Note: the PDK is modified. The flow below ran on IHP SG13G2 with a modified .lib file, in which the cells' delays, pin capacitances and power were randomly rescaled. The results are therefore not those of the original IHP SG13G2. The other PDK files (.lef, .gds, wire RC) are unchanged.

$ cat src/rtl/w_slave_ssp_pkg.sv
// ---------------------------------------------------------------------------
// w_slave_ssp_pkg
// Shared definitions for the SSP Wishbone slave: register offsets, STATUS and
// CTRL bit positions, parameter defaults, and a STATUS word packing helper.
// ---------------------------------------------------------------------------
package w_slave_ssp_pkg;

  localparam logic [25:0] BASE_ADDR_DEF  = 26'h0000100;
  localparam int          FIFO_DEPTH_DEF = 4;

  // Word offset inside the 16-byte register window (adr_i[3:2]).
  typedef enum logic [1:0] {
    REG_TXDATA = 2'd0,
    REG_RXDATA = 2'd1,
    REG_STATUS = 2'd2,
    REG_CTRL   = 2'd3
  } reg_sel_e;

  typedef enum logic [1:0] {
    ST_IDLE = 2'd0,
    ST_ACK  = 2'd1,
    ST_WAIT = 2'd2
  } bus_state_e;

  // STATUS bit positions.
  localparam int ST_TX_FULL    = 0;
  localparam int ST_TX_EMPTY   = 1;
  localparam int ST_RX_FULL    = 2;
  localparam int ST_RX_EMPTY   = 3;
  localparam int ST_RX_OVF     = 4;
  localparam int ST_TX_OVF     = 5;
  localparam int ST_TX_CNT_LSB = 8;
  localparam int ST_RX_CNT_LSB = 12;

  // CTRL write-one-to-clear bit positions (never stored, read back as 0).
  localparam int CTRL_CLR_RXOVF = 4;
  localparam int CTRL_CLR_TXOVF = 5;

  // Stored CTRL bits; field order matches CTRL[2:0] = {RXIE, TXIE, EN}.
  typedef struct packed {
    logic rxie;
    logic txie;
    logic en;
  } ctrl_t;

  function automatic logic [31:0] pack_status(
    input logic       tx_full,
    input logic       tx_empty,
    input logic       rx_full,
    input logic       rx_empty,
    input logic       rx_ovf,
    input logic       tx_ovf,
    input logic [2:0] tx_cnt,
    input logic [2:0] rx_cnt
  );
    logic [31:0] s;
    s                        = '0;
    s[ST_TX_FULL]            = tx_full;
    s[ST_TX_EMPTY]           = tx_empty;
    s[ST_RX_FULL]            = rx_full;
    s[ST_RX_EMPTY]           = rx_empty;
    s[ST_RX_OVF]             = rx_ovf;
    s[ST_TX_OVF]             = tx_ovf;
    s[ST_TX_CNT_LSB +: 3]    = tx_cnt;
    s[ST_RX_CNT_LSB +: 3]    = rx_cnt;
    return s;
  endfunction

endpackage

$ cat src/rtl/w_slave_ssp_if.sv
// ---------------------------------------------------------------------------
// w_slave_ssp_if
// Wishbone-style bus between w_master and the SSP slave.
//   adr_i[25:0]  byte address      dat_i[31:0] write data   we_i  1=write
//   stb_i        strobe            cyc_i       cycle valid  tagn_i transfer tag
//   dat_o[31:0]  read data         ack_o       acknowledge  tagn_o tag echo
// Signal names keep the slave-side view (_i into slave, _o out of slave).
// ---------------------------------------------------------------------------
interface w_slave_ssp_if;
  logic [25:0] adr_i;
  logic [31:0] dat_i;
  logic        we_i;
  logic        stb_i;
  logic        cyc_i;
  logic        tagn_i;
  logic [31:0] dat_o;
  logic        ack_o;
  logic        tagn_o;

  modport master (
    output adr_i, dat_i, we_i, stb_i, cyc_i, tagn_i,
    input  dat_o, ack_o, tagn_o
  );

  modport slave (
    input  adr_i, dat_i, we_i, stb_i, cyc_i, tagn_i,
    output dat_o, ack_o, tagn_o
  );
endinterface

$ cat src/rtl/w_slave_ssp_fifo.sv
// ---------------------------------------------------------------------------
// w_slave_ssp_fifo
// Synchronous FIFO with show-ahead output.
//   clk_i, rst_i  clock, asynchronous active-high reset (empties the FIFO)
//   push, din     write request and data; dropped when full unless a pop
//                 happens in the same cycle
//   pop           read request; ignored when empty
//   dout          current head (undefined content when empty)
//   full, empty   status
//   count         number of stored entries, 0..DEPTH
// ---------------------------------------------------------------------------
module w_slave_ssp_fifo #(
  parameter  int WIDTH = 8,
  parameter  int DEPTH = 4,
  localparam int AW    = $clog2(DEPTH),
  localparam int CW    = AW + 1
) (
  input  logic             clk_i,
  input  logic             rst_i,
  input  logic             push,
  input  logic             pop,
  input  logic [WIDTH-1:0] din,
  output logic [WIDTH-1:0] dout,
  output logic             full,
  output logic             empty,
  output logic [CW-1:0]    count
);

  logic [WIDTH-1:0] mem [DEPTH];
  logic [AW-1:0]    wr_ptr;
  logic [AW-1:0]    rd_ptr;
  logic [CW-1:0]    cnt;
  logic             do_push;
  logic             do_pop;

  assign empty = (cnt == '0);
  assign full  = (cnt == CW'(DEPTH));
  assign count = cnt;

  // A pop frees a slot in the same cycle, so a push onto a full FIFO is
  // accepted when paired with a pop; a pop on an empty FIFO never happens.
  assign do_pop  = pop & ~empty;
  assign do_push = push & (~full | do_pop);

  // NOTE: sequential state uses non-blocking assignments so every register
  // samples pre-edge values regardless of statement order.
  always_ff @(posedge clk_i or posedge rst_i) begin
    if (rst_i) begin
      wr_ptr <= '0;
      rd_ptr <= '0;
      cnt    <= '0;
    end else begin
      // Power-of-two depth: pointers wrap by natural overflow.
      if (do_push) wr_ptr <= wr_ptr + 1'b1;
      if (do_pop)  rd_ptr <= rd_ptr + 1'b1;
      case ({do_push, do_pop})
        2'b10:   cnt <= cnt + 1'b1;
        2'b01:   cnt <= cnt - 1'b1;
        default: cnt <= cnt;
      endcase
    end
  end

  // NOTE: the storage array has no reset; emptiness is tracked by the
  // pointers and count, so resetting it would only cost flops.
  always_ff @(posedge clk_i) begin
    if (do_push) mem[wr_ptr] <= din;
  end

  assign dout = mem[rd_ptr];

endmodule

$ cat src/rtl/w_slave_ssp.sv
// ---------------------------------------------------------------------------
// w_slave_ssp
// Wishbone slave bridging ARM bus accesses to the SSP serial core. Decodes a
// 4-register window (TXDATA, RXDATA, STATUS, CTRL), buffers bytes in TX/RX
// FIFOs and raises a level interrupt.
//   clk_i, rst_i   clock, asynchronous active-high reset
//   bus            w_slave_ssp_if.slave (adr/dat/we/stb/cyc/tagn, dat_o/ack_o/tagn_o)
//   tx_data/valid  byte stream to SSP transmitter, taken on tx_valid & tx_ready
//   tx_ready       transmitter accepts tx_data
//   rx_data/valid  one-cycle push of a received byte
//   irq            level interrupt
// ---------------------------------------------------------------------------
module w_slave_ssp
  import w_slave_ssp_pkg::*;
#(
  parameter logic [25:0] BASE_ADDR  = BASE_ADDR_DEF,
  parameter int          FIFO_DEPTH = FIFO_DEPTH_DEF
) (
  input  logic                clk_i,
  input  logic                rst_i,
  w_slave_ssp_if.slave        bus,
  output logic [7:0]          tx_data,
  output logic                tx_valid,
  input  logic                tx_ready,
  input  logic [7:0]          rx_data,
  input  logic                rx_valid,
  output logic                irq
);

  localparam int CW = $clog2(FIFO_DEPTH) + 1;

  bus_state_e    state;
  ctrl_t         ctrl;
  logic          rx_ovf;
  logic          tx_ovf;

  reg_sel_e      sel;
  logic          addr_hit;
  logic          start;
  logic          wr_tx;
  logic          rd_rx;
  logic          wr_ctrl;
  logic          tx_pop;
  logic          tx_drop;
  logic          rx_drop;
  logic [31:0]   rd_word;

  logic          tx_full, tx_empty, rx_full, rx_empty;
  logic [CW-1:0] tx_count, rx_count;
  logic [7:0]    rx_head;

  // Address bits below the word select and write-data bits above the byte
  // lane carry no meaning for this block.
  logic unused_ok;
  assign unused_ok = ^{bus.adr_i[1:0], bus.dat_i[31:8]};

  // ---------------- decode ----------------
  assign addr_hit = (bus.adr_i[25:4] == BASE_ADDR[25:4]);
  assign sel      = reg_sel_e'(bus.adr_i[3:2]);
  // Side effects fire only on the first strobe cycle seen in IDLE, so a
  // long strobe cannot cause a second push/pop.
  assign start    = (state == ST_IDLE) & bus.stb_i & bus.cyc_i & addr_hit;
  assign wr_tx    = start &  bus.we_i & (sel == REG_TXDATA);
  assign rd_rx    = start & ~bus.we_i & (sel == REG_RXDATA);
  assign wr_ctrl  = start &  bus.we_i & (sel == REG_CTRL);

  assign tx_valid = ctrl.en & ~tx_empty;
  assign tx_pop   = tx_valid & tx_ready;
  assign tx_drop  = wr_tx & tx_full & ~tx_pop;
  // A full RX FIFO being read in the same cycle still accepts the new byte.
  assign rx_drop  = rx_valid & rx_full & ~rd_rx;

  // ---------------- FIFOs ----------------
  w_slave_ssp_fifo #(.WIDTH(8), .DEPTH(FIFO_DEPTH)) u_tx_fifo (
    .clk_i (clk_i),
    .rst_i (rst_i),
    .push  (wr_tx),
    .pop   (tx_pop),
    .din   (bus.dat_i[7:0]),
    .dout  (tx_data),
    .full  (tx_full),
    .empty (tx_empty),
    .count (tx_count)
  );

  w_slave_ssp_fifo #(.WIDTH(8), .DEPTH(FIFO_DEPTH)) u_rx_fifo (
    .clk_i (clk_i),
    .rst_i (rst_i),
    .push  (rx_valid),
    .pop   (rd_rx),
    .din   (rx_data),
    .dout  (rx_head),
    .full  (rx_full),
    .empty (rx_empty),
    .count (rx_count)
  );

  // ---------------- read mux ----------------
  // NOTE: every always_comb output gets a default first so no path leaves it
  // unassigned, which would infer a latch.
  always_comb begin
    rd_word = '0;
    case (sel)
      REG_RXDATA: rd_word = rx_empty ? 32'h0 : {24'h0, rx_head};
      REG_STATUS: rd_word = pack_status(tx_full, tx_empty, rx_full, rx_empty,
                                        rx_ovf, tx_ovf, 3'(tx_count), 3'(rx_count));
      REG_CTRL:   rd_word = {29'h0, ctrl};
      default:    rd_word = '0;
    endcase
  end

  // ---------------- bus FSM ----------------
  // dat_o/tagn_o load only when entering ACK and are held until the next
  // access, since the master samples read data the cycle after ack.
  always_ff @(posedge clk_i or posedge rst_i) begin
    if (rst_i) begin
      state      <= ST_IDLE;
      bus.ack_o  <= 1'b0;
      bus.dat_o  <= '0;
      bus.tagn_o <= 1'b0;
    end else begin
      bus.ack_o <= 1'b0;
      case (state)
        ST_IDLE: begin
          if (start) begin
            state      <= ST_ACK;
            bus.ack_o  <= 1'b1;
            bus.dat_o  <= bus.we_i ? 32'h0 : rd_word;
            bus.tagn_o <= bus.tagn_i;
          end
        end
        ST_ACK:  state <= ST_WAIT;
        ST_WAIT: if (!bus.stb_i) state <= ST_IDLE;
        default: state <= ST_IDLE;
      endcase
    end
  end

  // ---------------- CTRL and sticky overflow flags ----------------
  // A new overflow wins over a same-cycle clear so no event is lost.
  always_ff @(posedge clk_i or posedge rst_i) begin
    if (rst_i) begin
      ctrl   <= '0;
      rx_ovf <= 1'b0;
      tx_ovf <= 1'b0;
    end else begin
      if (wr_ctrl) ctrl <= ctrl_t'(bus.dat_i[2:0]);

      if (rx_drop)                                 rx_ovf <= 1'b1;
      else if (wr_ctrl && bus.dat_i[CTRL_CLR_RXOVF]) rx_ovf <= 1'b0;

      if (tx_drop)                                 tx_ovf <= 1'b1;
      else if (wr_ctrl && bus.dat_i[CTRL_CLR_TXOVF]) tx_ovf <= 1'b0;
    end
  end

  assign irq = (ctrl.txie & tx_empty) | (ctrl.rxie & ~rx_empty) | rx_ovf | tx_ovf;

endmodule

$ cat src/flat_wrapper.sv
// flat-port wrapper written by rule: the top's interface ports become plain ports
module w_slave_ssp_flat import w_slave_ssp_pkg::*;
#(
  parameter logic [25:0] BASE_ADDR  = BASE_ADDR_DEF,
  parameter int          FIFO_DEPTH = FIFO_DEPTH_DEF
)
  (clk_i, rst_i, tx_data, tx_valid, tx_ready, rx_data, rx_valid, irq, bus_adr_i, bus_dat_i, bus_we_i, bus_stb_i, bus_cyc_i, bus_tagn_i, bus_dat_o, bus_ack_o, bus_tagn_o);
  w_slave_ssp_if bus_i ();
  input  logic clk_i;
  input  logic rst_i;
  output logic [7:0] tx_data;
  output logic tx_valid;
  input  logic tx_ready;
  input  logic [7:0] rx_data;
  input  logic rx_valid;
  output logic irq;
  input wire logic [$bits(bus_i.adr_i)-1:0] bus_adr_i;
  input wire logic [$bits(bus_i.dat_i)-1:0] bus_dat_i;
  input wire logic [$bits(bus_i.we_i)-1:0] bus_we_i;
  input wire logic [$bits(bus_i.stb_i)-1:0] bus_stb_i;
  input wire logic [$bits(bus_i.cyc_i)-1:0] bus_cyc_i;
  input wire logic [$bits(bus_i.tagn_i)-1:0] bus_tagn_i;
  output wire logic [$bits(bus_i.dat_o)-1:0] bus_dat_o;
  output wire logic [$bits(bus_i.ack_o)-1:0] bus_ack_o;
  output wire logic [$bits(bus_i.tagn_o)-1:0] bus_tagn_o;
  assign bus_i.adr_i = bus_adr_i;
  assign bus_i.dat_i = bus_dat_i;
  assign bus_i.we_i = bus_we_i;
  assign bus_i.stb_i = bus_stb_i;
  assign bus_i.cyc_i = bus_cyc_i;
  assign bus_i.tagn_i = bus_tagn_i;
  assign bus_dat_o = bus_i.dat_o;
  assign bus_ack_o = bus_i.ack_o;
  assign bus_tagn_o = bus_i.tagn_o;
  w_slave_ssp #(.BASE_ADDR(BASE_ADDR), .FIFO_DEPTH(FIFO_DEPTH)) u_core (.clk_i(clk_i), .rst_i(rst_i), .bus(bus_i), .tx_data(tx_data), .tx_valid(tx_valid), .tx_ready(tx_ready), .rx_data(rx_data), .rx_valid(rx_valid), .irq(irq));
endmodule
$ cat config.mk
export PLATFORM = ihp-sg13g2
export DESIGN_NAME = w_slave_ssp_flat
export DESIGN_NICKNAME = d
export VERILOG_FILES = /design/src/rtl/w_slave_ssp_pkg.sv /design/src/rtl/w_slave_ssp_if.sv /design/src/rtl/w_slave_ssp_fifo.sv /design/src/rtl/w_slave_ssp.sv /design/src/flat_wrapper.sv
export SDC_FILE = /design/constraint.sdc
export NUM_CORES = 1
export LEC_CHECK = 0
export BUFFER_PORTS_ARGS = -buffer_cell sg13g2_buf_2
export CAP_MARGIN = 10
export CORE_ASPECT_RATIO = 1.4
export CORE_MARGIN = 20
export CORE_UTILIZATION = 35
export DETAILED_ROUTE_END_ITERATION = 10
export LIB_FILES = /design/modified/sg13g2_stdcell_typ_1p20V_25C.lib
export SYNTH_ARGS = -nofsm -noshare
export SYNTH_HDL_FRONTEND = slang
export SYNTH_HIERARCHICAL = 1
export SYNTH_SLANG_ARGS = --single-unit
$ cat constraint.sdc
create_clock -name clk_i -period 4.79 [get_ports clk_i]
set_input_delay 0.479 -clock clk_i [delete_from_list [all_inputs] [get_ports clk_i]]
set_output_delay 0.479 -clock clk_i [all_outputs]
set_load 0.01 [all_outputs]
$ cat ihp-sg13g2_excerpts/config.mk
# Excerpt of ihp-sg13g2/config.mk
# A value set with ?= is a default, which the design's own settings replace.
export DONT_USE_CELLS += \
sg13g2_lgcp_1 \
sg13g2_sighold \
sg13g2_slgcp_1 \
sg13g2_dfrbp_2
export CORE_MARGIN ?= 17.5
export PLACE_DENSITY ?= 0.65
export MIN_ROUTING_LAYER    ?= Metal2
export MAX_ROUTING_LAYER    ?= Metal5
$ cat ihp-sg13g2_excerpts/tech.lef
# Excerpt of ihp-sg13g2/lef/sg13g2_tech.lef
LAYER Metal1
  TYPE ROUTING ;
  DIRECTION HORIZONTAL ;
  PITCH 0.42 ;
  WIDTH 0.16 ;
END Metal1
LAYER Metal2
  TYPE ROUTING ;
  DIRECTION VERTICAL ;
  PITCH 0.48 ;
  WIDTH 0.20 ;
END Metal2
LAYER Metal3
  TYPE ROUTING ;
  DIRECTION HORIZONTAL ;
  PITCH 0.42 ;
  WIDTH 0.20 ;
END Metal3
LAYER Metal4
  TYPE ROUTING ;
  DIRECTION VERTICAL ;
  PITCH 0.48 ;
  WIDTH 0.20 ;
END Metal4
LAYER Metal5
  TYPE ROUTING ;
  DIRECTION HORIZONTAL ;
  PITCH 0.42 ;
  WIDTH 0.20 ;
END Metal5
# Excerpt of ihp-sg13g2/lef/sg13g2_stdcell.lef
SITE CoreSite
  CLASS CORE ;
  SIZE 0.48 BY 3.78 ;
END CoreSite
$ cat ihp-sg13g2_excerpts/setRC.tcl
# Excerpt of ihp-sg13g2/setRC.tcl
# kohm/um and pF/um, for estimates until the routed wires are extracted.
set_layer_rc -layer Metal2 -resistance 2.53519E-03 -capacitance 1.69121E-04
set_layer_rc -layer Metal3 -resistance 1.54329E-03 -capacitance 1.82832E-04
set_layer_rc -layer Metal4 -resistance 6.31424E-04 -capacitance 1.66454E-04
set_layer_rc -layer Metal5 -resistance 6.84051E-04 -capacitance 8.57431E-05
set_wire_rc -signal -resistance 2.07259E-03 -capacitance 1.73072E-04
set_wire_rc -clock -resistance 2.48603E-03 -capacitance 1.44812E-04
$ cat ihp-sg13g2_excerpts/modified/cells.lib
/* modified .lib (not the original values) */
/* An excerpt, not the whole library; the values are the modified ones that the flow read. It holds,
   for a selection of cell families, the type with the most total area after synthesis of run 1. It
   also covers part of the worst setup path after synthesis of run 1. Delay tables are given for
   some arcs of that path, cut to the rows and columns near its slews and loads. Where several
   tables fit an arc's edges, the slowest sets its delay; tables that set no delay on this path are
   left out. The other tables are samples, cut to their first index points. Other cells, attributes
   and tables are omitted. */
/* /design/modified/sg13g2_stdcell_typ_1p20V_25C.lib (modified) */
library (sg13g2_stdcell_typ_1p20V_25C) {
  delay_model : table_lookup;
  capacitive_load_unit (1,pf);
  leakage_power_unit : "1pW";
  time_unit : "1ns";
  voltage_unit : "1V";
  nom_voltage : 1.2;
  power_lut_template (POWER_7x7ds1) {
    variable_1 : input_transition_time;
    variable_2 : total_output_net_capacitance;
  }
  lu_table_template (TIMING_DELAY_7x7ds1) {
    variable_1 : input_net_transition;
    variable_2 : total_output_net_capacitance;
  }
  power_lut_template (passive_POWER_7x1ds1) {
    variable_1 : input_transition_time;
  }
  cell (sg13g2_a21oi_1) {
    area : 9.072;
    cell_leakage_power : 209.493;
    pin (Y) {
      direction : "output";
      function : "!((A1*A2)+B1)";
      max_capacitance : 0.3;
      timing () {
        related_pin : "A1";
        timing_sense : negative_unate;
        timing_type : combinational;
        cell_rise (TIMING_DELAY_7x7ds1) {
          index_1 ("0.0186, 0.0966, 0.174");
          index_2 ("0.001, 0.0234, 0.039");
          values ( \
            "0.0572304, 0.218018, 0.327858", \
            "0.0886303, 0.257618, 0.367975", \
            "0.105819, 0.290911, 0.402673" \
          );
        }
      }
    }
    pin (A1) {
      direction : "input";
      capacitance : 0.00346601;
    }
    pin (A2) {
      direction : "input";
      capacitance : 0.00350691;
    }
    pin (B1) {
      direction : "input";
      capacitance : 0.00331003;
    }
  }
  cell (sg13g2_and4_1) {
    area : 14.5152;
    cell_leakage_power : 288.627;
    pin (X) {
      direction : "output";
      function : "(A*B*C*D)";
      max_capacitance : 0.3;
      timing () {
        related_pin : "D";
        timing_sense : positive_unate;
        timing_type : combinational;
        cell_rise (TIMING_DELAY_7x7ds1) {
          index_1 ("0.0186, 0.0966, 0.174");
          index_2 ("0.001, 0.0234");
          values ( \
            "0.208107, 0.331547", \
            "0.249752, 0.373764", \
            "0.280339, 0.405909" \
          );
        }
      }
    }
    pin (A) {
      direction : "input";
      capacitance : 0.00236977;
    }
    pin (B) {
      direction : "input";
      capacitance : 0.00249579;
    }
    pin (C) {
      direction : "input";
      capacitance : 0.00249119;
    }
    pin (D) {
      direction : "input";
      capacitance : 0.00249915;
    }
  }
  cell (sg13g2_buf_1) {
    area : 7.2576;
    cell_leakage_power : 103.698;
    pin (X) {
      direction : "output";
      function : "A";
      max_capacitance : 0.3;
    }
    pin (A) {
      direction : "input";
      capacitance : 0.00262553;
    }
  }
  cell (sg13g2_buf_8) {
    area : 23.5872;
    pin (X) {
      direction : "output";
      function : "A";
      max_capacitance : 2.4;
      timing () {
        related_pin : "A";
        timing_sense : positive_unate;
        timing_type : combinational;
        cell_rise (TIMING_DELAY_7x7ds1) {
          index_1 ("0.0186, 0.0966, 0.174");
          index_2 ("0.001, 0.1872");
          values ( \
            "0.0530769, 0.122275", \
            "0.0889946, 0.15931", \
            "0.112362, 0.184543" \
          );
        }
      }
    }
    pin (A) {
      direction : "input";
      capacitance : 0.0099363;
    }
  }
  cell (sg13g2_dfrbpq_1) {
    area : 48.9888;
    cell_leakage_power : 781.089;
    pin (Q) {
      direction : "output";
      function : "IQ";
      max_capacitance : 0.3;
      timing () {
        related_pin : "CLK";
        timing_sense : non_unate;
        timing_type : rising_edge;
        cell_rise (TIMING_DELAY_7x7ds1) {
          index_1 ("0.0186, 0.0966, 0.174");
          index_2 ("0.001, 0.0234");
          values ( \
            "0.186011, 0.263652", \
            "0.230721, 0.309045", \
            "0.261267, 0.339448" \
          );
        }
      }
    }
    pin (CLK) {
      direction : "input";
      capacitance : 0.00326822;
      internal_power () {
        rise_power (passive_POWER_7x1ds1) {
          index_1 ("0.0186, 0.0966");
          values ( \
            "0.0143608, 0.0138587" \
          );
        }
      }
    }
    pin (D) {
      direction : "input";
      capacitance : 0.00167515;
    }
    pin (RESET_B) {
      direction : "input";
      capacitance : 0.00600226;
    }
    ff (IQ,IQN) {
      clear : "RESET_B'";
      clocked_on : "CLK";
      next_state : "D";
    }
  }
  cell (sg13g2_inv_1) {
    area : 5.4432;
    cell_leakage_power : 78.754;
    pin (Y) {
      direction : "output";
      function : "!(A)";
      max_capacitance : 0.3;
      timing () {
        related_pin : "A";
        timing_sense : negative_unate;
        timing_type : combinational;
        cell_rise (TIMING_DELAY_7x7ds1) {
          index_1 ("0.0186, 0.0966, 0.174");
          index_2 ("0.001, 0.0234");
          values ( \
            "0.0255002, 0.105272", \
            "0.0493934, 0.15795", \
            "0.0613295, 0.199677" \
          );
        }
      }
    }
    pin (A) {
      direction : "input";
      capacitance : 0.00344094;
    }
  }
  cell (sg13g2_mux2_1) {
    area : 18.144;
    cell_leakage_power : 305.46;
    pin (X) {
      direction : "output";
      function : "(!S*A0)+(S*A1)";
      max_capacitance : 0.3;
      timing () {
        related_pin : "S";
        timing_sense : negative_unate;
        timing_type : combinational;
        when : "(A0 * !A1)";
        cell_fall (TIMING_DELAY_7x7ds1) {
          index_1 ("0.0186, 0.0966");
          index_2 ("0.001, 0.0234");
          values ( \
            "0.174645, 0.257902", \
            "0.21671, 0.299876" \
          );
        }
      }
      internal_power () {
        related_pin : "S";
        rise_power (POWER_7x7ds1) {
          index_1 ("0.0186, 0.0966, 0.174");
          index_2 ("0.001, 0.0234, 0.039");
          values ( \
            "0.0137059, 0.0142806, 0.0143222", \
            "0.013568, 0.0141136, 0.0142017", \
            "0.0135209, 0.0139595, 0.0140526" \
          );
        }
      }
    }
    pin (A0) {
      direction : "input";
      capacitance : 0.00347569;
    }
    pin (A1) {
      direction : "input";
      capacitance : 0.00360576;
    }
    pin (S) {
      direction : "input";
      capacitance : 0.00631289;
    }
  }
  cell (sg13g2_nand2b_1) {
    area : 9.072;
    pin (Y) {
      direction : "output";
      function : "!(!A_N*B)";
      max_capacitance : 0.3;
      timing () {
        related_pin : "B";
        timing_sense : negative_unate;
        timing_type : combinational;
        cell_fall (TIMING_DELAY_7x7ds1) {
          index_1 ("0.0966, 0.174, 0.3294");
          index_2 ("0.001, 0.0234");
          values ( \
            "0.092977, 0.255308", \
            "0.114647, 0.302223", \
            "0.142891, 0.37965" \
          );
        }
      }
    }
    pin (A_N) {
      direction : "input";
      capacitance : 0.00228702;
    }
    pin (B) {
      direction : "input";
      capacitance : 0.00308588;
    }
  }
  cell (sg13g2_nand3_1) {
    area : 9.072;
    cell_leakage_power : 156.933;
    pin (Y) {
      direction : "output";
      function : "!(A*B*C)";
      max_capacitance : 0.3;
    }
    pin (A) {
      direction : "input";
      capacitance : 0.00293737;
    }
    pin (B) {
      direction : "input";
      capacitance : 0.00306968;
    }
    pin (C) {
      direction : "input";
      capacitance : 0.00303875;
    }
  }
  cell (sg13g2_nor2_1) {
    area : 7.2576;
    cell_leakage_power : 87.0697;
    pin (Y) {
      direction : "output";
      function : "!(A+B)";
      max_capacitance : 0.3;
    }
    pin (A) {
      direction : "input";
      capacitance : 0.003588;
    }
    pin (B) {
      direction : "input";
      capacitance : 0.00344449;
    }
  }
  cell (sg13g2_nor4_1) {
    area : 10.8864;
    pin (Y) {
      direction : "output";
      function : "!(A+B+C+D)";
      max_capacitance : 0.3;
      timing () {
        related_pin : "D";
        timing_sense : negative_unate;
        timing_type : combinational;
        cell_rise (TIMING_DELAY_7x7ds1) {
          index_1 ("0.0186, 0.0966");
          index_2 ("0.001, 0.0234, 0.039");
          values ( \
            "0.0755593, 0.361125, 0.555538", \
            "0.101485, 0.38813, 0.583451" \
          );
        }
      }
    }
    pin (A) {
      direction : "input";
      capacitance : 0.00352436;
    }
    pin (B) {
      direction : "input";
      capacitance : 0.00354354;
    }
    pin (C) {
      direction : "input";
      capacitance : 0.00350735;
    }
    pin (D) {
      direction : "input";
      capacitance : 0.00334246;
    }
  }
  cell (sg13g2_o21ai_1) {
    area : 9.072;
    cell_leakage_power : 184.894;
    pin (Y) {
      direction : "output";
      function : "!((A1+A2)*B1)";
      max_capacitance : 0.3;
      timing () {
        related_pin : "A1";
        timing_sense : negative_unate;
        timing_type : combinational;
        cell_rise (TIMING_DELAY_7x7ds1) {
          index_1 ("0.0186, 0.0966");
          index_2 ("0.001, 0.0234, 0.039");
          values ( \
            "0.0815466, 0.272825, 0.4038", \
            "0.116325, 0.312359, 0.44368" \
          );
        }
      }
      internal_power () {
        related_pin : "B1";
        rise_power (POWER_7x7ds1) {
          index_1 ("0.0186, 0.0966, 0.174");
          index_2 ("0.001, 0.0234, 0.039");
          values ( \
            "0.00346954, 0.00452168, 0.00450606", \
            "0.00315534, 0.00403813, 0.00411797", \
            "0.00345911, 0.00374178, 0.00402113" \
          );
        }
      }
    }
    pin (A1) {
      direction : "input";
      capacitance : 0.00448416;
    }
    pin (A2) {
      direction : "input";
      capacitance : 0.004443;
    }
    pin (B1) {
      direction : "input";
      capacitance : 0.00426881;
    }
  }
  cell (sg13g2_or2_1) {
    area : 9.072;
    pin (X) {
      direction : "output";
      function : "(A+B)";
      max_capacitance : 0.3;
      timing () {
        related_pin : "B";
        timing_sense : positive_unate;
        timing_type : combinational;
        cell_fall (TIMING_DELAY_7x7ds1) {
          index_1 ("0.0186, 0.0966");
          index_2 ("0.001, 0.0234");
          values ( \
            "0.129024, 0.226193", \
            "0.176965, 0.275431" \
          );
        }
      }
    }
    pin (A) {
      direction : "input";
      capacitance : 0.00241938;
    }
    pin (B) {
      direction : "input";
      capacitance : 0.00225118;
    }
  }
  cell (sg13g2_or3_1) {
    area : 12.7008;
    cell_leakage_power : 174.35;
    pin (X) {
      direction : "output";
      function : "(A+B+C)";
      max_capacitance : 0.3;
    }
    pin (A) {
      direction : "input";
      capacitance : 0.00254235;
    }
    pin (B) {
      direction : "input";
      capacitance : 0.00247708;
    }
    pin (C) {
      direction : "input";
      capacitance : 0.00235502;
    }
  }
  cell (sg13g2_tiehi) {
    area : 7.2576;
    cell_leakage_power : 60.9694;
    pin (L_HI) {
      direction : "output";
      function : "1";
    }
  }
  cell (sg13g2_xnor2_1) {
    area : 14.5152;
    cell_leakage_power : 229.825;
    pin (Y) {
      direction : "output";
      function : "!(A^B)";
      max_capacitance : 0.3;
      timing () {
        related_pin : "A";
        timing_sense : non_unate;
        timing_type : combinational;
        cell_rise (TIMING_DELAY_7x7ds1) {
          index_1 ("0.0186, 0.0966");
          index_2 ("0.001, 0.0234, 0.039");
          values ( \
            "0.0522203, 0.178958, 0.265293", \
            "0.0786603, 0.20984, 0.296524" \
          );
        }
      }
    }
    pin (A) {
      direction : "input";
      capacitance : 0.00550935;
    }
    pin (B) {
      direction : "input";
      capacitance : 0.00498654;
    }
  }
}
(results with the modified .lib)
# Cells and area after synthesis of run 1, for the excerpt's cell types

Instances and area:

| library cell                  | count | area of all instances (sq um) |
|---|---|---|
| dfrbpq_1                      | 101   | 4947.9 |
| mux2_1                        | 71    | 1288.2 |
| o21ai_1                       | 20    | 181.4 |
| buf_1                         | 23    | 166.9 |
| buf_8                         | 7     | 165.1 |
| nor2_1                        | 17    | 123.4 |
| xnor2_1                       | 8     | 116.1 |
| inv_1                         | 21    | 114.3 |
| a21oi_1                       | 12    | 108.9 |
| nand3_1                       | 12    | 108.9 |
| and4_1                        | 6     | 87.1 |
| nand2b_1                      | 6     | 54.4 |
| nor4_1                        | 5     | 54.4 |
| or3_1                         | 2     | 25.4 |
| or2_1                         | 2     | 18.1 |
| tiehi                         | 2     | 14.5 |
| types not in the excerpt (18) | 79    | 1327.9 |
| all cells                     | 394   | 8903.0 |

# Slew, load and delay along the worst setup path after synthesis of run 1

Ideal clock, no wire load.

Kind: input -> register
Input arrival: 0.4790 ns

Arcs:

| library cell | arc  | transitions | input transition (ns) | load (pF) | cell delay (ns) | output arrival (ns) |
|---|---|---|---|---|---|---|
| buf_1        | A->X | rise->rise  | 0.0000                | 0.0326    | 0.1262          | 0.6052 |
| nand2b_1     | B->Y | rise->fall  | 0.1336                | 0.0056    | 0.1388          | 0.7440 |
| or2_1        | B->X | fall->fall  | 0.0887                | 0.0067    | 0.1973          | 0.9413 |
| inv_1        | A->Y | fall->rise  | 0.0598                | 0.0104    | 0.0779          | 1.0192 |
| nand2_1      | B->Y | rise->fall  | 0.0704                | 0.0032    | 0.0935          | 1.1127 |
| nor4_1       | D->Y | fall->rise  | 0.0877                | 0.0249    | 0.4037          | 1.5164 |
| or3_1        | B->X | rise->rise  | 0.5048                | 0.0045    | 0.3067          | 1.8231 |
| buf_4        | A->X | rise->rise  | 0.0668                | 0.0172    | 0.1044          | 1.9275 |
| and4_1       | D->X | rise->rise  | 0.0345                | 0.0101    | 0.2668          | 2.1943 |
| buf_8        | A->X | rise->rise  | 0.0988                | 0.0510    | 0.1086          | 2.3029 |
| mux2_1       | S->X | rise->fall  | 0.0396                | 0.0017    | 0.1885          | 2.4914 |

Arrival time: 2.4914 ns
Required time: 4.6413 ns
Slack: 2.1499 ns

(results with the modified .lib)
==> results of run 1 <==
[where the power goes]
group / internal [mW] / switching (mW)
clock: 0.794 / 0.281
sequential: 1.74 / 0.0708
combinational: 0.244 / 0.113
total: 2.78 / 0.465
[layout make-up]
class / count / area (um^2)
tie cells: 82 / 595.1
flip-flops and latches: 101 / 4948
clock buffers: 17 / 749.3
fillers: 1469 / 14260
clock inverters: 11 / 59.88
inverters: 21 / 114.3
multi-input cells: 229 / 3364
repair buffers: 92 / 800.2
[cell families after synthesis]
kind of cell	share of synthesized area, %
and+or+nand+nor	9.803
AOI/OAI and AO/OA	4.135
DFF	55.58
xor gates and xnor gates	1.630
muxes	22.21
buffers and inverters	6.399
other	0.2446
[stage by stage]
stage	setup WS (ns)	power (mW)	hold WS, ns
floorplan	2.150	2.134	0.3222
global placement	1.482	2.171	0.3148
detailed placement	1.374	2.184	0.3240
CTS	1.667	3.264	0.3340
global route	1.440	3.334	0.3625
finish	1.664	3.249	0.3341
[registers in the layout (all words and copies together) (netlist names), 3 cells and up]
signal and flops:
u_core/bus.dat_o 14, u_core/u_tx_fifo/count 3, u_core/ctrl 3, u_core/u_tx_fifo/mem 32
u_core/u_rx_fifo/count 3, u_core/u_rx_fifo/mem 32
[cell usage in the layout (no fill, tap or decap), types with 12 or more instances in the layout]
cell type / instances
a21oi_1: 12
buf_1: 19
buf_16: 16
buf_2: 73
dfrbpq_1: 101
inv_1: 32
mux2_1: 71
mux4_1: 16
nand3_1: 12
nor2_1: 17
o21ai_1: 20
tiehi: 64
tielo: 18
[worst min path at each step]
stage	from	end	slack, ns
6_report	u_core/u_tx_fifo/rd_ptr[1]$_DFFE_PP0P_	u_core/u_tx_fifo/rd_ptr[1]$_DFFE_PP0P_	0.33
5_1_grt	u_core/u_tx_fifo/rd_ptr[1]$_DFFE_PP0P_	u_core/u_tx_fifo/rd_ptr[1]$_DFFE_PP0P_	0.36
4_1_cts	u_core/u_tx_fifo/rd_ptr[1]$_DFFE_PP0P_	u_core/u_tx_fifo/rd_ptr[1]$_DFFE_PP0P_	0.33
3_5_place_dp	u_core/u_tx_fifo/rd_ptr[1]$_DFFE_PP0P_	u_core/u_tx_fifo/rd_ptr[1]$_DFFE_PP0P_	0.32
3_3_place_gp	u_core/u_tx_fifo/rd_ptr[1]$_DFFE_PP0P_	u_core/u_tx_fifo/rd_ptr[1]$_DFFE_PP0P_	0.31
2_1_floorplan	u_core/u_rx_fifo/wr_ptr[1]$_DFFE_PP0P_	u_core/u_rx_fifo/wr_ptr[1]$_DFFE_PP0P_	0.32
[layer usage]
| metal | global-route usage (%) | routed length [um] | up-vias |
|---|---|---|---|
| Metal3 | 8.502 | 6810 | 53 |
| Metal4 | 0.05734 | 324 | 0 |
| Metal1 | - | - | 1710 |
| Metal2 | 15.37 | 9293 | 1472 |
| Metal5 | 0 | 0 | - |
[critical path, cell delays in order]
cell	delay, ns
buf_2	0.09
nand2b_1	0.16
or2_1	0.21
inv_1	0.14
nand2_1	0.12
nor4_1	0.59
or3_1	0.47
and4_1	0.67
mux2_1	0.34
==> results by group, run 1 <==
Run status
  – Run status: complete, but fails checks
  – Failing checks: fanout limit

Clocking
  – Post-CTS Hold Buffers: 0
  – Clock sinks: 101
  – Maximum clock path buffer count: 2
  – CTS Root Cell: buf_8
  – TritonCTS clock tree: built
  – PostCTS Resize Cnt: 0
  – Reg clk slew, reported paths: 0.03 ns
  – CTS buffer count: 17
  – Clk Latency, worst-skew pair: 0.30 ns
  – Post-CTS Setup Inserts: 0
  – H-tree Lvls: 4

Layout
  – Final instance area: 0.01063 mm^2
  – Share of cells above drive strength 1: 17.72%
  – Layout area overhead: 19.40%
  – N_diodes: 0
  – Final Non-Filler Cells: 553
  – Layout Nets: 618
  – Final Util: 42.70%

Routing
  – DR DRC count: 0
  – Antenna Nets Post-Route: 0
  – Pre-antenna DRT Iters: 4
  – DR WL/cell: 29.71 um
  – Vias: 3235
  – Routed WL: 16430 um
  – DRT iter0 DRCs: 86
  – Routed vias/inst: 5.850

Power
  – P per Cell Area: 305.7 mW/mm^2
  – Lkg Pwr: 1033 nW
  – Worst vdd ir: 0.003725 V

Setup path
  – Worst r2r src: u_core/state[0]$_DFFE_PP0P_
  – Worst Setup EP: u_core/u_rx_fifo/mem[1][4]$_DFFE_PP_
  – Crit Path Max Fanout: 8
  – RR Endpoint: u_core/u_rx_fifo/mem[1][4]$_DFFE_PP_
  – Setup crit end kind: flop
  – Worst Reg2Reg Path Length in Cells: 6
  – Crit Path Class: input pin to flop
  – Required time of the critical path: 4.94 ns
  – Reg2Reg Setup Slack: 1.73 ns
  – Critical Path AT: 3.28 ns
  – Worst setup SP type: input pin
  – Worst Setup SP: bus_adr_i[3]

Synth
  – Share of the synthesized area in the top cell type: 55.58%
  – Synth Area per Inst: 22.60 um^2
  – Mapped cell area: 0.008903 mm^2
  – Dominant synthesized flop cell: dfrbpq_1
  – Sequential share of the synthesized area: 55.58%
  – #FFs+latches synth: 101
  – Commonest cells in the synthesized netlist: 101 x dfrbpq_1, 71 x mux2_1, 23 x buf_1
  – Top-count cell post-synth: dfrbpq_1
  – Area contributors post-synth: dfrbpq_1 56%, mux2_1 14%, mux4_1 6.8%
  – Syn Inst Count: 394
  – Ys Warns: 6
  – Yosys top cell by area: dfrbpq_1
  – Netlist cell types: 34

Floorplan
  – Die area: 0.03998 mm^2
  – Core area: 0.02489 mm^2
  – Ports: 118
  – Std cell rows: 49
  – Taps Inserted: 0
  – Die height: 228.7 um
  – Die width: 174.8 um
  – Starting Density: 35.77%

STA
  – Setup violators final: 0
  – RSZ-0062 raised after global routing: no
  – Max-slew violation count: 0
  – Max-fanout violation count: 1
  – Final hold violation count: 0
  – Max Clk Rate: 319.9 MHz
  – Tmin final: 3.126 ns
  – Setup_tns: 0 ns
  – Worst Tran Pin Value: 0.7429 ns
  – Relative slew margins: 70.37%
  – Final Cycle Share: 65.27%
  – Fin Clk Skew: 0.005536 ns

Placed design
  – Final Wtd Congestion: 0.5172
  – Port Buf Inserts: 73
  – Placed instance area: 0.009821 mm^2
  – DP Cell Count: 525
  – Hpwl dp: 12840 um

Global route
  – First-pass GRT wire length: 25440 um
  – Global route overflow: 0
  – Vias in the first global route: 3530
  – Pin count of the biggest net entering global routing: 17
  – All-Layer GR Usage: 5.761%
  – Initial antenna violation count: 0

Flow run
  – Max Cap Violations: 0

Min path
  – Hold Crit Depth: 1
  – Worst Hold Class: flop to flop
Note: power is estimated with default switching activity, not from simulation.
==> run 2: changes to the inputs <==
- ABC_AREA: unset -> 1
- clock period: 4.79 -> 3.15 ns (I/O delays scaled with it)
(results with the modified .lib)
==> results by group, run 2 <==
Setup path
  – Worst setup SP type: flop
  – Critical Path AT: 2.63 ns (-0.65 ns)
  – Crit Path Class: flop to flop
  – Worst Reg2Reg Path Length in Cells: 12 (+6)
  – Required time of the critical path: 3.30 ns (-1.64 ns)
  – Worst r2r src: u_core/state[0]$_DFFE_PP0P_
  – Reg2Reg Setup Slack: 0.67 ns (-1.06 ns)
  – Setup crit end kind: flop
  – RR Endpoint: u_core/u_tx_fifo/mem[2][3]$_DFFE_PP_
  – Crit Path Max Fanout: 8 (unchanged)

Placed design
  – Final Wtd Congestion: 0.5139 (-0.64%)
  – Port Buf Inserts: 73 (unchanged)
  – DP Cell Count: 808 (+54%)
  – Placed instance area: 0.01083 mm^2 (+10%)
  – Hpwl dp: 14580 um (+14%)
  – Post-Place Worst Slack: 0.5151 ns (-0.8591 ns)

Synth
  – Syn Inst Count: 662 (+68%)
  – Sequential share of the synthesized area: 50.99% (-4.6 points)
  – Compound-Gate Fraction of Synth Area: 10.84% (+6.7 points)
  – Simple-Gate Fraction of Synth Area: 26.64% (+17 points)
  – Mapped cell area: 0.009705 mm^2 (+9.0%)
  – Ys Warns: 6 (unchanged)
  – Post-synthesis mux area share: 0.1870% (-22 points)
  – Share of the synthesized area in the top cell type: 50.99% (-4.6 points)
  – Commonest cells in the synthesized netlist: 168 x nor2_1, 101 x dfrbpq_1, 82 x inv_1
  – Area contributors post-synth: dfrbpq_1 51%, nor2_1 13%, a21oi_1 7.3%
  – Largest family of logic cells by synthesized area: simple AND/OR/NAND/NOR gates
  – Synth Area per Inst: 14.66 um^2 (-35%)
  – Yosys top cell by area: dfrbpq_1
  – Netlist cell types: 31 (-8.8%)
  – Xor and xnor area share after synthesis: 2.094% (+0.46 points)
  – Dominant synthesized flop cell: dfrbpq_1
  – Top-count cell post-synth: nor2_1
  – #FFs+latches synth: 101 (unchanged)

Layout
  – Final Non-Filler Cells: 836 (+51%)
  – N_diodes: 0 (unchanged)
  – Most frequent cells in the layout: 168 x nor2_1, 101 x dfrbpq_1, 93 x inv_1
  – Share of cells above drive strength 1: 17.70% (-0.018 points)
  – Layout area overhead: 19.89%
  – Largest regs: u_core/u_rx_fifo/mem (32), u_core/u_tx_fifo/mem (32), u_core/bus.dat_o (14)
  – Storage cell area: 0.004948 mm^2 (unchanged)
  – Layout Nets: 901 (+46%)
  – Most common cell after layout, fill and taps aside: nor2_1
  – Fill cells: 1698 (+16%)
  – Final instance area: 0.01164 mm^2 (+9.5%)
  – Area of the multi-input gates: 0.003859 mm^2 (+15%)

Min path
  – Hold Crit Depth: 2 (+1)
  – Worst Hold Endpoint: u_core/bus.tagn_o$_DFFE_PP0P_
  – Worst Hold Class: input pin to flop
  – Hold Crit Start: bus_tagn_i

Floorplan
  – Die area: 0.04284 mm^2 (+7.2%)
  – Taps Inserted: 0 (unchanged)
  – Starting Density: 35.92% (+0.15 points)
  – Ports: 118 (unchanged)
  – Core area: 0.02702 mm^2 (+8.5%)
  – Die height: 237.0 um (+3.6%)
  – Die width: 180.7 um (+3.4%)
  – Std cell rows: 51 (+4.1%)

STA
  – Tmin final: 2.478 ns
  – Relative slew margins: 81.57% (+11 points)
  – Max-fanout violation count: 1 (unchanged)
  – Final Cycle Share: 78.67%
  – Setup violators final: 0 (unchanged)
  – RSZ-0062 raised after global routing: no
  – Max-slew violation count: 0 (unchanged)
  – Fin Clk Skew: 0.01075 ns (+0.005211 ns)
  – Final hold violation count: 0 (unchanged)
  – Setup_tns: 0 ns (unchanged)
  – Worst Tran Pin Value: 0.4622 ns (-0.2808 ns)
  – Max Clk Rate: 403.5 MHz
  – Final worst setup slack: 0.6718 ns (-0.9918 ns)

Power
  – Lkg Pwr: 1099 nW (+6.4%)
  – Worst vdd ir: 0.004107 V (+10%)
  – P_sw: 1.050 mW (+130%)
  – Register share of total power: 51.7% (-4.2 points)
  – Sw Share: 19.23% (+4.9 points)
  – Clock share of power: 30.2% (-2.9 points)
  – Internal power: 4.409 mW (+58%)
  – P per Cell Area: 469.2 mW/mm^2 (+54%)
  – Comb pwr share: 18.1% (+7.1 points)

Run status
  – Run status: complete, but fails checks
  – Failing checks: fanout limit

Global route
  – Pin count of the biggest net entering global routing: 17 (unchanged)
  – GR Util Metal3: 8.395% (-0.11 points)
  – GR peak layer: Metal2
  – Vias in the first global route: 4396 (+25%)
  – Global route overflow: 0 (unchanged)
  – Initial antenna violation count: 0 (unchanged)
  – All-Layer GR Usage: 5.973% (+0.21 points)
  – GRT Metal4 Usage: 0.07510% (+0.018 points)
  – First-pass GRT wire length: 28480 um (+12%)
  – Metal2 GRT Util: 16.51% (+1.1 points)

Clocking
  – Clock sinks: 101 (unchanged)
  – CTS Root Cell: buf_8
  – CTS buffer count: 17 (unchanged)
  – Reg clk slew, reported paths: 0.03 ns (about the same)
  – TritonCTS clock tree: built
  – H-tree Lvls: 4 (unchanged)
  – PostCTS Resize Cnt: 0 (unchanged)
  – Post-CTS Hold Buffers: 0 (unchanged)
  – Post-CTS Setup Inserts: 0 (unchanged)
  – Maximum clock path buffer count: 2 (unchanged)
  – Clk Latency, worst-skew pair: 0.30 ns (about the same)

Routing
  – Routed vias/inst: 5.206 (-11%)
  – DR WL/cell: 21.90 um (-26%)
  – DRT iter0 DRCs: 247 (+190%)
  – DR DRC count: 0 (unchanged)
  – Antenna Nets Post-Route: 0 (unchanged)
  – Routed WL: 18310 um (+11%)
  – Pre-antenna DRT Iters: 4 (unchanged)
  – Vias: 4352 (+35%)

Flow run
  – Max Cap Violations: 0 (unchanged)
==> run 2: cell families (layout without fill, tap and decap cells) <==
family / Yosys count / count (layout)
other: 3 / 82
buffers and inverters: 123 / 218
muxes: 1 / 1
xor gates and xnor gates: 14 / 14
and+or+nand+nor: 312 / 312
AOI/OAI and AO/OA: 108 / 108
DFF: 101 / 101
==> run 2: layer usage <==
metal,routed length (um),vias up
Metal2,10810,1887
Metal1,-,2408
Metal4,372,0
Metal3,7125,57
Metal5,0,-
==> run 2: worst max-delay path, cell delays in order, from the launching register on <==
cell      delay (ns)
dfrbpq_1        0.22
inv_1           0.05
nand2_1         0.11
nor3_1          0.14
nand2_1         0.17
nor2_2          0.16
inv_1           0.17
nor4_1          0.27
inv_1           0.22
nor4_2          0.44
buf_1           0.23
nor2_1          0.06
a21oi_1         0.08
==> run 2: worst max-delay path by stage <==
stage	startpoint	to	slack, ns	cells past startpoint
after floorplan	bus_adr_i[14]	u_core/u_tx_fifo/mem[1][0]$_DFFE_PP_	1.14	13
after global placement	bus_stb_i	u_core/u_tx_fifo/mem[2][6]$_DFFE_PP_	0.57	12
after detailed placement	bus_adr_i[12]	u_core/u_tx_fifo/mem[2][3]$_DFFE_PP_	0.52	13
after CTS	u_core/state[0]$_DFFE_PP0P_	u_core/u_tx_fifo/mem[2][3]$_DFFE_PP_	0.64	12
after global routing	u_core/state[0]$_DFFE_PP0P_	u_core/u_tx_fifo/mem[2][6]$_DFFE_PP_	0.40	12
final	u_core/state[0]$_DFFE_PP0P_	u_core/u_tx_fifo/mem[2][3]$_DFFE_PP_	0.67	12
==> run 2: layout make-up <==
type                    count  area share [%]
multi-input cells         435           33.17
repair buffers            103           7.563
clock buffers              17           6.440
inverters                  87           4.678
clock inverters            11          0.5146
flip-flops and latches    101           42.52
tie cells                  82           5.115
==> run 2: power groups by stage <==
| stage | clock [mW] | sequential [mW] | combinational [mW] |
|---|---|---|---|
| 6_report | 1.65 | 2.82 | 0.990 |
| 5_1_grt | 1.73 | 2.84 | 1.09 |
| 4_1_cts | 1.67 | 2.82 | 1.00 |
| 3_5_place_dp | 0 | 2.84 | 0.994 |
| 3_3_place_gp | 0 | 2.84 | 0.982 |
| 2_1_floorplan | 0 | 2.80 | 0.775 |
==> run 2: metrics by stage <==
| stage | utilization (%) | hold WS [ns] | total power [mW] |
|---|---|---|---|
| 6_report | 43.06 | 0.2311 | 5.459 |
| 5_1_grt | 43.06 | 0.1805 | 5.662 |
| 4_1_cts | 43.06 | 0.2079 | 5.496 |
| 3_5_place_dp | 40.07 | 0.3532 | 3.838 |
| 3_3_place_gp | 40.07 | 0.3471 | 3.824 |
| 2_1_floorplan | - | 0.3332 | 3.580 |
